===== src/rtl/voting_seq_tally.sv =====
// voting_seq_tally: streams one ballot per cycle, tallies per candidate, then scans for the winner.
// Ports: clk, rst (sync, active-high), start, vote_valid/vote/vote_last in, vote_ready out;
// busy, done, winner, winner_count, tie out. Optional tie logic: define VOTING_TIE_DETECT_EN.
module voting_seq_tally #(
   parameter int N = 2,
   parameter int M = 2
) (
   input  logic         clk,
   input  logic         rst,
   input  logic         start,
   input  logic         vote_valid,
   input  logic [N-1:0] vote,
   input  logic         vote_last,
   output logic         vote_ready,
   output logic         busy,
   output logic         done,
   output logic [N-1:0] winner,
   output logic [M:0]   winner_count,
   output logic         tie
);
   localparam int NC = 2**N;
   localparam logic [M:0] CAP = {1'b1, {M{1'b0}}};

   localparam logic [1:0] S_IDLE    = 2'd0;
   localparam logic [1:0] S_COLLECT = 2'd1;
   localparam logic [1:0] S_SCAN    = 2'd2;
   localparam logic [1:0] S_DONE    = 2'd3;

   logic [1:0]   state;
   logic [M:0]   tally [NC];
   logic [M:0]   total;
   logic [N-1:0] idx;
   logic [M:0]   max_val;
   logic [N-1:0] max_idx;

   logic         accept;
   logic         restart;
   logic         scan_last;
   logic         scan_first;
   logic         greater;
   logic [M:0]   cur;
   logic [M:0]   max_nxt;
   logic [N-1:0] max_idx_nxt;

   assign vote_ready = (state == S_COLLECT) && (total != CAP);
   assign busy       = (state == S_COLLECT) || (state == S_SCAN);
   assign done       = (state == S_DONE);
   assign accept     = vote_valid & vote_ready;
   assign restart    = start && ((state == S_IDLE) || (state == S_DONE));

   assign cur        = tally[idx];
   assign scan_first = (idx == '0);
   assign scan_last  = (idx == N'(NC - 1));
   assign greater    = cur > max_val;

   // Index 0 seeds the running max; later entries replace it only when
   // strictly greater, so equal tallies keep the lowest index.
   always_comb begin
      max_nxt     = max_val;
      max_idx_nxt = max_idx;
      if (scan_first || greater) begin
         max_nxt     = cur;
         max_idx_nxt = idx;
      end
   end

   always_ff @(posedge clk) begin
      if (rst || restart) begin
         state        <= rst ? S_IDLE : S_COLLECT;
         for (int i = 0; i < NC; i++) tally[i] <= '0;
         total        <= '0;
         idx          <= '0;
         max_val      <= '0;
         max_idx      <= '0;
         winner       <= '0;
         winner_count <= '0;
      end else begin
         unique case (state)
            S_IDLE, S_DONE: ;
            S_COLLECT: begin
               if (accept) begin
                  tally[vote] <= tally[vote] + 1'b1;
                  total       <= total + 1'b1;
                  if (vote_last || (total == CAP - 1'b1))
                     state <= S_SCAN;
               end
            end
            S_SCAN: begin
               max_val <= max_nxt;
               max_idx <= max_idx_nxt;
               idx     <= idx + 1'b1;
               if (scan_last) begin
                  state        <= S_DONE;
                  winner       <= max_idx_nxt;
                  winner_count <= max_nxt;
               end
            end
         endcase
      end
   end

`ifdef VOTING_TIE_DETECT_EN
   logic tie_flag;
   logic tie_q;
   logic tie_nxt;

   always_comb begin
      tie_nxt = tie_flag;
      if (scan_first || greater)
         tie_nxt = 1'b0;
      else if (cur == max_val)
         tie_nxt = 1'b1;
   end

   always_ff @(posedge clk) begin
      if (rst || restart) begin
         tie_flag <= 1'b0;
         tie_q    <= 1'b0;
      end else if (state == S_SCAN) begin
         tie_flag <= tie_nxt;
         if (scan_last) tie_q <= tie_nxt;
      end
   end

   assign tie = tie_q;
`else
   assign tie = 1'b0;
`endif

endmodule


===== config.mk =====
export PLATFORM = ihp-sg13g2
export DESIGN_NAME = voting_seq_tally
export DESIGN_NICKNAME = d
export VERILOG_FILES = /design/src/rtl/voting_seq_tally.sv
export SDC_FILE = /design/constraint.sdc
export NUM_CORES = 1
export LEC_CHECK = 0
export BUFFER_PORTS_ARGS = -buffer_cell sg13g2_buf_2
export CORE_MARGIN = 35
export CORE_UTILIZATION = 59
export CTS_BUF_LIST = sg13g2_buf_8 sg13g2_buf_16
export CTS_CLUSTER_SIZE = 6
export DETAILED_ROUTE_END_ITERATION = 10
export PLACE_DENSITY = 0.81
export SYNTH_ARGS = -nofsm -noshare
export SYNTH_HDL_FRONTEND = slang
export SYNTH_SLANG_ARGS = --single-unit

===== constraint.sdc =====
create_clock -name clk -period 1.5 [get_ports clk]
set_input_delay 0.225 -clock clk [delete_from_list [all_inputs] [get_ports clk]]
set_output_delay 0.225 -clock clk [all_outputs]
set_load 0.1 [all_outputs]

======== Word-level counts from Yosys, hierarchy flattened ========
Memories as Yosys holds them, arrays and structs flattened. A register that Yosys moved wholly into a read port is not among the register bits.
Index checks and enable logic that the tools add are counted.
storage, ports and cells
  bits of input ports ..................... 7
  word-level logic and storage cells ...... 55
  output and inout port bits .............. 9
  memories ................................ 1
  register bits ........................... 17
  bits in writable memories ............... 12
cells by class
  add/subtract/negate cells ............... 3
  reduce and logical (&&, ||, !) cells .... 14
  bitwise logic cells ..................... 1
  multiplexer cells ....................... 19
  $lt $le $gt $ge ......................... 1
  eq/ne operators ......................... 9
memory list
  name   words  bits a word  rd ports  clocked after memory_dff  wr ports  line  source
  tally  4      3            2         1                         4         30    logic [M:0] tally [NC];
operator list
  operator                                                          number
  2-bit two-way mux                                                 8
  1-bit two-way mux                                                 8
  3-bit by 1-bit adder with 3-bit output (second input constant)    2
  2-bit == test (second input constant)                             3
  3-bit two-way mux                                                 2
  3-bit by 2-bit != test with 1-bit output (second input constant)  2
  1-bit logical OR                                                  5
  2-bit zero test                                                   2
  2-bit case mux with 2 select lines                                1
  2-bit AND reduction                                               2
  4-bit AND reduction                                               1
  3-bit by 2-bit == test with 1-bit output (second input constant)  1
  3-bit > comparator                                                1
  3-bit by 1-bit != test with 1-bit output (second input constant)  1
  3-bit != test (second input constant)                             1
  3-bit nonzero test                                                1
  3-bit OR reduction                                                1
  2-bit by 1-bit adder with 2-bit output (second input constant)    1
  2-bit by 1-bit == test with 1-bit output (second input constant)  1
  1-bit logical AND                                                 2
  1-bit AND                                                         1

======== Depth between registers and ports, before layout ========
Gate-level depths: netlist of the first run.
  depth in word-level cells ............... 9
  depth in mapped cells ................... 6
  gate-level depth less buffers ........... 6

======== Least setup slack after synthesis of the first run ========
OpenSTA, ideal clock, no wires.
  path kind ............................... reg-to-reg
  from .................................... register state[1]
  to ...................................... memory tally[1][1] (netlist name)
  cell stages (with the launch flop) ...... 7
  setup time .............................. 0.130 ns
  buffers on the path ..................... 0
  setup slack ............................. 0.092 ns
  arrival time ............................ 1.278 ns
  data required time ...................... 1.370 ns
  clock period less this slack ............ 1.408 ns
  path through ............................ dfrbpq_1 -> nand2b_1 -> a21o_1 -> inv_1 -> nand4_1 -> nor2b_1 -> nor3_1
RTL lines
  what                    line  source
  from (decl)             29    logic [1:0] state;
  from (signal assigned)  69    state <= rst ? S_IDLE : S_COLLECT;
  to (decl)               30

==> impl_metrics.tcl, run 1 <==
set metrics [dict create \
    wl_mm 5.189 \
    timing.hold.ws_ps 284.7 \
    rsz0062_at_grt "no" \
    critPathLaunchType "register" \
    drv_fanout 0 \
    power_mw 1.937 \
    skew_ps 4.194 \
    synth-main-ff-cell "dfrbpq_1" \
    clk_pin_slew_worst_paths_ps 20 \
    dp_cells 232 \
    end_kind "register" \
    coreArea_sq_um 5343 \
    antenna_found_initial 0 \
    hold_viol_final 0 \
    layout_min_cycle_time_ps 1342 \
    clock_sinks 31 \
    cts_buffers 9 \
    start_util_pct 61.60 \
    worstSetupPathType "register to register" \
    synth_top_cells_by_count "dfrbpq_1 (31), nor2_1 (30), inv_1 (11), nor3_1 (11), nand2_1 (10)" \
    maxCapViolCount 0 \
    routedWlPerCell_um 21.44 \
    area_delta_synth_final_pct 14.33 \
    fin_setup_tns_ps 0 \
    drc 0 \
    p_sw_share_pct 16.60 \
    dr.first_iter.drc_count 49 \
    first_pass_iters 4 \
    root_buffer "buf_8" \
    grtUsageTotal_pct 3.473 \
    synthDistinctLibCells 32 \
    netlist.area_leader.share_pct 46.14 \
    holdCritStartpoint "winner_count[2]$_SDFFE_PP0P_" \
    vdd_drop_max_mv 5.368 \
    p_seq_share_pct 59.0 \
    finalInstanceArea_sq_um 3763 \
    gp_congestion 0.4764 \
    ios 16 \
    tritoncts "done" \
    cp_data_required_time_ps 1550 \
    grt_overflow 0 \
    cts_resized 0 \
    wl_metal2_mm 2.954 \
    io_buffers 14 \
    die_x_um 144.7 \
    final_cells 242 \
    ctsHoldBuffers 0 \
    p_int_mw 1.615 \
    worst_slew_pin_slew_ps 309.4 \
    r2r_setup_slack_ps 160 \
    grt_pass1_wl_mm 8.359 \
    antenna_cells 0 \
    finalSetupViolCount 0 \
    cts_max_level 3 \
    period_share_pct 89.45 \
    pwr-share-comb_pct 6.6 \
    tap-cell-count 0 \
    rows 19 \
    worstPathArrival_ps 1390 \
    fill_cells 281 \
    fmax_ghz 0.7453 \
    reg2reg_depth 4 \
    path_max_fanout 7 \
    grt_max_degree 9 \
    ys_seq_area_share_pct 46.14 \
    p_leak_nw 112.8 \
    clock_path_buffers 2 \
    die-height_um 144.7 \
    endpoint "winner_count[1]$_SDFFE_PP0P_" \
    final_layout_size_suffix_gt1_share_pct 10.33 \
    synth.yosys.warnings 1 \
    die_area_sq_um 20940 \
    place_area_sq_um 3545 \
    ys_top_cells_by_area "dfrbpq_1 (46%), mux4_1 (6.9%), nor2_1 (6.6%)" \
    hold_class "register to register" \
    power_density_nw_per_um2 514.8 \
    max-slew-margin-rel_pct 87.66 \
    route.metal3.wl_mm 2.188 \
    syn_area_sq_um 3291 \
    final-max-slew-violation-count 0 \
    hpwlAfterDp_mm 4.119 \
    status "finished, final reports clean" \
    metal4_length_um 46 \
    netSwitchingPower_uw 321.6 \
    cts_setup_buffers 0 \
    syn-mean-instance-area_sq_um 17.41 \
    pwr-share-clk_pct 34.4 \
    final_net_count 250 \
    dr_total_vias 1366 \
    grt_pass1_vias 1380 \
    synth_cells 189 \
    synth_seq_cells 31 \
    ant_nets 0 \
    synth_top_area_cell "dfrbpq_1" \
    viasPerCell 5.645 \
    synth.most_common_cell "dfrbpq_1" \
    insertion_delay_ps 170 \
    r2r-end "winner_count[1]$_SDFFE_PP0P_" \
]
==> cell usage in the layout, fill, tap and decap left out <==
cell,instances
a221oi_1,2
and2_1,6
o21ai_1,7
nand2_1,10
nand4_1,3
or3_1,1
nor4_1,3
buf_8,9
a22oi_1,3
nand2b_1,5
tielo,1
a21o_1,3
dfrbpq_1,31
nand3b_1,2
mux4_1,6
nor3_1,11
nor3_2,1
or4_1,1
buf_1,7
buf_2,14
and4_1,2
mux2_1,8
nor2b_1,8
tiehi,31
xor2_1,6
or2_1,3
a21oi_1,5
inv_1,12
nor2_1,30
nand2_2,1
xnor2_1,6
nand3_1,4
==> sequential cells by signal, indices dropped and copies added, names as in the netlist, named ones only <==
| name | count |
|---|---|
| tally | 12 |
| max_val | 3 |
| total | 3 |
| winner_count | 3 |
| idx | 2 |
| max_idx | 2 |
| state | 2 |
| winner | 2 |
==> final cells by class <==
cell class              instances  area (sq um)  area share [%]
inverters                      11         59.88           1.591
clock inverters                 1         5.443          0.1446
clock buffers                   9         212.3           5.641
multi-input cells             137          1557           41.37
repair buffers                 21         177.8           4.725
tie cells                      32         232.2           6.172
flip-flops and latches         31          1519           40.36
==> routing by layer <==
layer | vias to the layer above | track usage, % | share of wire [%]
Metal3 | 19 | 5.446 | 42
Metal1 | 753 | - | -
Metal5 | - | 0 | 0
Metal4 | 0 | 0.02075 | 0.89
Metal2 | 594 | 8.778 | 57
==> critical path, cell delays in order, from the launching register on <==
cell	delay (ps)
dfrbpq_1	300
mux4_1	320
and2_1	90
a221oi_1	290
mux2_1	220
==> worst min-delay path by stage <==
stage / to / slack [ps] / cells past startpoint
after CTS: winner_count[2]$_SDFFE_PP0P_ / 290 / 2
after detailed placement: winner_count[2]$_SDFFE_PP0P_ / 280 / 2
after global routing: winner_count[2]$_SDFFE_PP0P_ / 300 / 2
after global placement: winner_count[2]$_SDFFE_PP0P_ / 280 / 2
after floorplan: winner[0]$_SDFFE_PP0P_ / 300 / 2
final: winner_count[2]$_SDFFE_PP0P_ / 280 / 2
==> power groups by stage <==
stage	Clock, mW	Sequential [mW]	Combinational, mW
2_1_floorplan	0	1.15	0.102
3_3_place_gp	0	1.15	0.125
3_5_place_dp	0	1.15	0.126
4_1_cts	0.680	1.14	0.127
5_1_grt	0.710	1.14	0.139
6_report	0.667	1.14	0.128
==> metrics by stage <==
| stage | setup slack (ps) | util (%) |
|---|---|---|
| 4_1_cts | 172.1 | 70.42 |
| 3_5_place_dp | 176.3 | 66.35 |
| 3_3_place_gp | 215.1 | 66.35 |
| 5_1_grt | 86.36 | 70.42 |
| 6_report | 158.2 | 70.42 |
| 2_1_floorplan | 92.06 | - |
==> cells by family after synthesis <==
group,Yosys count,synth area share (%)
xor+xnor,12,5.292
mux,14,11.36
compound gates,20,6.336
simple gates,91,24.31
buf+inv,19,6.119
flops,31,46.14
other cells,2,0.4410
(Power assumes the default switching activity.)
==> run 2: changes to the inputs <==
--- a/config.mk
+++ b/config.mk
@@ -6,12 +6,15 @@
 export NUM_CORES = 1
 export LEC_CHECK = 0
 export BUFFER_PORTS_ARGS = -buffer_cell sg13g2_buf_2
+export CELL_PAD_IN_SITES_DETAIL_PLACEMENT = 0
+export CELL_PAD_IN_SITES_GLOBAL_PLACEMENT = 2
 export CORE_MARGIN = 35
-export CORE_UTILIZATION = 59
+export CORE_UTILIZATION = 41
 export CTS_BUF_LIST = sg13g2_buf_8 sg13g2_buf_16
 export CTS_CLUSTER_SIZE = 6
 export DETAILED_ROUTE_END_ITERATION = 10
-export PLACE_DENSITY = 0.81
+export PLACE_DENSITY_LB_ADDON = 0.1
+export SKIP_CTS_REPAIR_TIMING = 1
 export SYNTH_ARGS = -nofsm -noshare
 export SYNTH_HDL_FRONTEND = slang
 export SYNTH_SLANG_ARGS = --single-unit
==> run 2 against run 1 <==
Effect of this change:
- clock skew shrank 2.1 ps
- critical path depth is the same
- sequential cell count is the same
- clock power shrank 0.7%
- first-iteration DRC count grew 78%
- wire length grew 8.5%
- highest routed layer unchanged
==> impl_metrics.tcl, run 2 (synthesis results as in run 1) <==
set metrics [dict create \
    root_buffer "buf_8" \
    worstPathArrival_ps 1430 \
    insertion_delay_ps 170 \
    wl_metal2_mm 3.141 \
    gp_congestion 0.4784 \
    reg2reg_depth 4 \
    dr.first_iter.drc_count 87 \
    grt_overflow 0 \
    tritoncts "done" \
    final_layout_size_suffix_gt1_share_pct 11.16 \
    fmax_ghz 0.7211 \
    netSwitchingPower_uw 316.9 \
    p_int_mw 1.620 \
    cts_max_level 3 \
    pwr-share-clk_pct 34.2 \
    power_density_nw_per_um2 512.3 \
    p_sw_share_pct 16.36 \
    cp_data_required_time_ps 1550 \
    worst_slew_pin_slew_ps 401.6 \
    die_area_sq_um 25470 \
    hpwlAfterDp_mm 4.553 \
    vdd_drop_max_mv 4.509 \
    finalSetupViolCount 0 \
    grt_pass1_vias 1474 \
    grt_max_degree 9 \
    largest_reg_flops 12 \
    p_seq_share_pct 58.9 \
    holdCritStartpoint "winner_count[2]$_SDFFE_PP0P_" \
    final-max-slew-violation-count 0 \
    dr_total_vias 1396 \
    cts_buffers 9 \
    rows 22 \
    max_stage_delay_ps 330 \
    end_kind "register" \
    rsz0062_at_grt "no" \
    p_leak_nw 241.2 \
    hold_viol_final 0 \
    skew_ps 2.074 \
    area_delta_synth_final_pct 14.88 \
    final_cell_mix "dfrbpq_1 (31), tiehi (31), nor2_1 (30)" \
    status "finished, final reports clean" \
    worstSetupPathType "register to register" \
    wl_mm 5.630 \
    die-height_um 159.6 \
    first_pass_iters 4 \
    maxCapViolCount 0 \
    path_cells "mux4_1 -> and2_1 -> a221oi_1 -> mux2_1" \
    max-slew-margin-rel_pct 83.98 \
    coreArea_sq_um 7425 \
    ios 16 \
    io_buffers 14 \
    critPathSlowestCell "mux4_1" \
    start_util_pct 44.33 \
    fin_setup_tns_ps 0 \
    grtUsageTotal_pct 3.112 \
    r2r_setup_slack_ps 110 \
    pwr-share-comb_pct 6.9 \
    layout_min_cycle_time_ps 1387 \
    drc 0 \
    routedWlPerCell_um 23.26 \
    final_net_count 250 \
    ant_nets 0 \
    clk_pin_slew_worst_paths_ps 20 \
    period_share_pct 92.46 \
    power_mw 1.937 \
    grt_pass1_wl_mm 8.964 \
    clock_path_buffers 2 \
    critPathLaunchType "register" \
    hold_class "register to register" \
    path_max_fanout 7 \
    r2r-end "winner_count[1]$_SDFFE_PP0P_" \
    antenna_cells 0 \
    route.metal3.wl_mm 2.470 \
    hold_path_depth 2 \
    regMostFlops "tally" \
    worstHoldEndpoint "winner_count[2]$_SDFFE_PP0P_" \
    die_x_um 159.6 \
    drv_fanout 0 \
    antenna_found_initial 0 \
    viasPerCell 5.769 \
    routed.top_layer "Metal4" \
    metal4_length_um 18 \
    tap-cell-count 0 \
    clock_sinks 31 \
]
[run 2: changes by cell type in the layout (fill, tap and decap cells not counted)]
| cell | delta |
|---|---|
| buf_1 | -2 |
| buf_2 | +1 |
| buf_8 | +1 |
[run 2: routing by layer]
metal,track usage (%),vias to the layer above
Metal3,5.183,8
Metal1,-,755
Metal4,0,0
Metal5,0,-
Metal2,7.503,633
[run 2: power by group through the flow]
| stage | combinational [mW] | clock (mW) | sequential [mW] |
|---|---|---|---|
| global route | 0.145 | 0.719 | 1.14 |
| CTS | 0.133 | 0.687 | 1.14 |
| finish | 0.133 | 0.662 | 1.14 |
| floorplan | 0.102 | 0 | 1.15 |
| global placement | 0.131 | 0 | 1.15 |
| detailed placement | 0.133 | 0 | 1.15 |
[run 2: worst max path at each step]
stage | slack (ps) | end
2_1_floorplan | 90 | tally[1][1]$_SDFFCE_PN0P_
3_3_place_gp | 120 | winner_count[1]$_SDFFE_PP0P_
3_5_place_dp | 110 | winner_count[1]$_SDFFE_PP0P_
4_1_cts | 100 | winner_count[1]$_SDFFE_PP0P_
5_1_grt | 4 | winner[1]$_SDFFE_PP0P_
6_report | 110 | winner_count[1]$_SDFFE_PP0P_
[run 2: cell type report]
| class | count | area [sq um] |
|---|---|---|
| Sequential cell | 31 | 1519 |
| Tie cell | 32 | 232.2 |
| Multi-Input combinational cell | 137 | 1557 |
| Clock inverter | 1 | 5.443 |
| Timing Repair Buffer | 21 | 196.0 |
| Fill cell | 437 | 3643 |
| Clock buffer | 9 | 212.3 |
| Inverter | 11 | 59.88 |
[run 2: stage by stage]
stage | instances | cell area (sq um) | setup slack, ps | utilization [%] | hold WS [ps]
5_1_grt | 242 | 3781 | 3.732 | 50.93 | 315.3
3_3_place_gp | 232 | 3563 | 124.6 | 48.00 | 274.5
4_1_cts | 242 | 3781 | 98.06 | 50.93 | 292.4
6_report | 242 | 3781 | 113.1 | 50.93 | 287.2
3_5_place_dp | 232 | 3563 | 106.4 | 48.00 | 285.5
2_1_floorplan | 219 | 3509 | 92.06 | - | 296.0
[run 2: worst max-delay path: cells and delay by family, from the launching register on]
kind	cells	cell delay, ps
and+or+nand+nor	1	100
AOI/OAI and AO/OA	1	300
DFF	1	310
muxes	2	560
==> run 3: changes to the inputs <==
--- a/config.mk
+++ b/config.mk
@@ -14,6 +14,7 @@
 export CTS_CLUSTER_SIZE = 6
 export DETAILED_ROUTE_END_ITERATION = 10
 export PLACE_DENSITY_LB_ADDON = 0.1
+export RECOVER_POWER = 100
 export SKIP_CTS_REPAIR_TIMING = 1
 export SYNTH_ARGS = -nofsm -noshare
 export SYNTH_HDL_FRONTEND = slang
==> run 3 against run 2 <==
Effect of this change:
- critical path depth stayed put
- clock skew barely moved
- clock power is essentially flat
- sequential cell count did not move
- count of clock-buffer cells in the layout unchanged
- cell count is the same
- cell area shrank 0.53%
- core utilization fell by 0.27 points
- via count down 0.50%
==> impl_metrics.tcl, run 3 (synthesis results as in run 1) <==
set metrics [dict create \
    worstHoldEndpoint "winner_count[2]$_SDFFE_PP0P_" \
    dr.first_iter.drc_count 82 \
    pwr-share-clk_pct 34.2 \
    layout_min_cycle_time_ps 1386 \
    skew_ps 2.075 \
    clock_path_buffers 2 \
    area_delta_synth_final_pct 14.28 \
    timing.hold.ws_ps 286.1 \
    cp_data_required_time_ps 1550 \
    critPathLaunchType "register" \
    grt_overflow 0 \
    fin_setup_tns_ps 0 \
    hold_class "register to register" \
    hold_viol_final 0 \
    maxCapViolCount 0 \
    p_int_mw 1.618 \
    clock_sinks 31 \
    worst_slack_ps 113.8 \
    insertion_delay_ps 170 \
    largest_reg_flops 12 \
    first_pass_iters 4 \
    path_max_fanout 7 \
    drc 0 \
    status "finished, final reports clean" \
    final_layout_size_suffix_gt1_share_pct 7.025 \
    final-max-slew-violation-count 0 \
    coreArea_sq_um 7425 \
    antenna_cells 0 \
    regMostFlops "tally" \
    antenna_found_initial 0 \
    ios 16 \
    root_buffer "buf_8" \
    routedWlPerCell_um 23.23 \
    fmax_ghz 0.7214 \
    period_share_pct 92.42 \
    p_seq_share_pct 59.0 \
    p_leak_nw 241.5 \
    final_cell_mix "dfrbpq_1 (31), tiehi (31), nor2_1 (30)" \
    clk_pin_slew_worst_paths_ps 20 \
    cts_max_level 3 \
    dr_total_vias 1389 \
    final_cells 242 \
    worst_slew_pin_slew_ps 430.1 \
    r2r-end "winner_count[1]$_SDFFE_PP0P_" \
    end_kind "register" \
    worstPathArrival_ps 1430 \
    final_net_count 250 \
    r2r_setup_slack_ps 110 \
    grt_pass1_wl_mm 8.964 \
    netSwitchingPower_uw 317.0 \
    reg2reg_depth 4 \
    grtUsageTotal_pct 3.112 \
    tap-cell-count 0 \
    hold_path_depth 2 \
    max-slew-margin-rel_pct 82.85 \
    viasPerCell 5.740 \
    pwr-share-comb_pct 6.8 \
    die_area_sq_um 25470 \
    gp_congestion 0.4784 \
    drv_fanout 0 \
    holdCritStartpoint "winner_count[2]$_SDFFE_PP0P_" \
    worstSetupPathType "register to register" \
    cts_buffers 9 \
    vdd_drop_max_mv 4.510 \
    rsz0062_at_grt "no" \
    power_density_nw_per_um2 514.5 \
    die_x_um 159.6 \
    start_util_pct 44.33 \
    ant_nets 0 \
    wl_mm 5.622 \
    rows 22 \
    grt_pass1_vias 1474 \
    fill_cells 439 \
    die-height_um 159.6 \
    finalSetupViolCount 0 \
    io_buffers 14 \
    p_sw_share_pct 16.38 \
    dp_cells 232 \
    post-place-ws_ps 106.4 \
    hpwlAfterDp_mm 4.553 \
    grt_max_degree 9 \
    tritoncts "done" \
]
==> run 3: cell type report <==
| cell class | count | area, sq um | share of cell area, % |
|---|---|---|---|
| Timing Repair Buffer | 21 | 179.6 | 4.776 |
| Tie cell | 32 | 232.2 | 6.175 |
| Clock buffer | 9 | 212.3 | 5.644 |
| Inverter | 11 | 59.88 | 1.592 |
| Sequential cell | 31 | 1519 | 40.38 |
| Clock inverter | 1 | 5.443 | 0.1447 |
| Multi-Input combinational cell | 137 | 1553 | 41.29 |
==> run 3: power groups by stage <==
stage	logic, mW	clock network (mW)	registers (mW)
2_1_floorplan	0.102	0	1.15
3_3_place_gp	0.131	0	1.15
3_5_place_dp	0.133	0	1.15
4_1_cts	0.133	0.687	1.14
5_1_grt	0.143	0.719	1.14
6_report	0.131	0.662	1.14
==> run 3: stage by stage <==
stage / util [%] / cell area [sq um] / power [mW]
after detailed placement: 48.00 / 3563 / 1.283
after global routing: 50.66 / 3761 / 2.004
after global placement: 48.00 / 3563 / 1.281
final: 50.66 / 3761 / 1.935
after floorplan: - / 3509 / 1.250
after CTS: 50.93 / 3781 / 1.961
==> run 3: how the worst max path moves through the flow <==
stage | start | end | slack, ps | depth (start not counted)
after detailed placement | register | winner_count[1]$_SDFFE_PP0P_ | 110 | 4
final | register | winner_count[1]$_SDFFE_PP0P_ | 110 | 4
after global placement | register | winner_count[1]$_SDFFE_PP0P_ | 120 | 4
after global routing | register | winner[1]$_SDFFE_PP0P_ | 4 | 5
after CTS | register | winner_count[1]$_SDFFE_PP0P_ | 100 | 4
after floorplan | state[1]$_SDFFCE_PP0P_ | tally[1][1]$_SDFFCE_PN0P_ | 90 | 6
==> run 3: critical path, stage by stage, from the launching register on <==
cell and delay, ps:
dfrbpq_1 310, mux4_1 330, and2_1 100, a221oi_1 300, mux2_1 230
==> run 3: per-layer routing <==
metal	up-vias	global-route usage (%)	wire [um]
Metal5	-	0	0
Metal1	754	-	-
Metal3	10	5.183	2467
Metal2	625	7.503	3133
Metal4	0	0	21
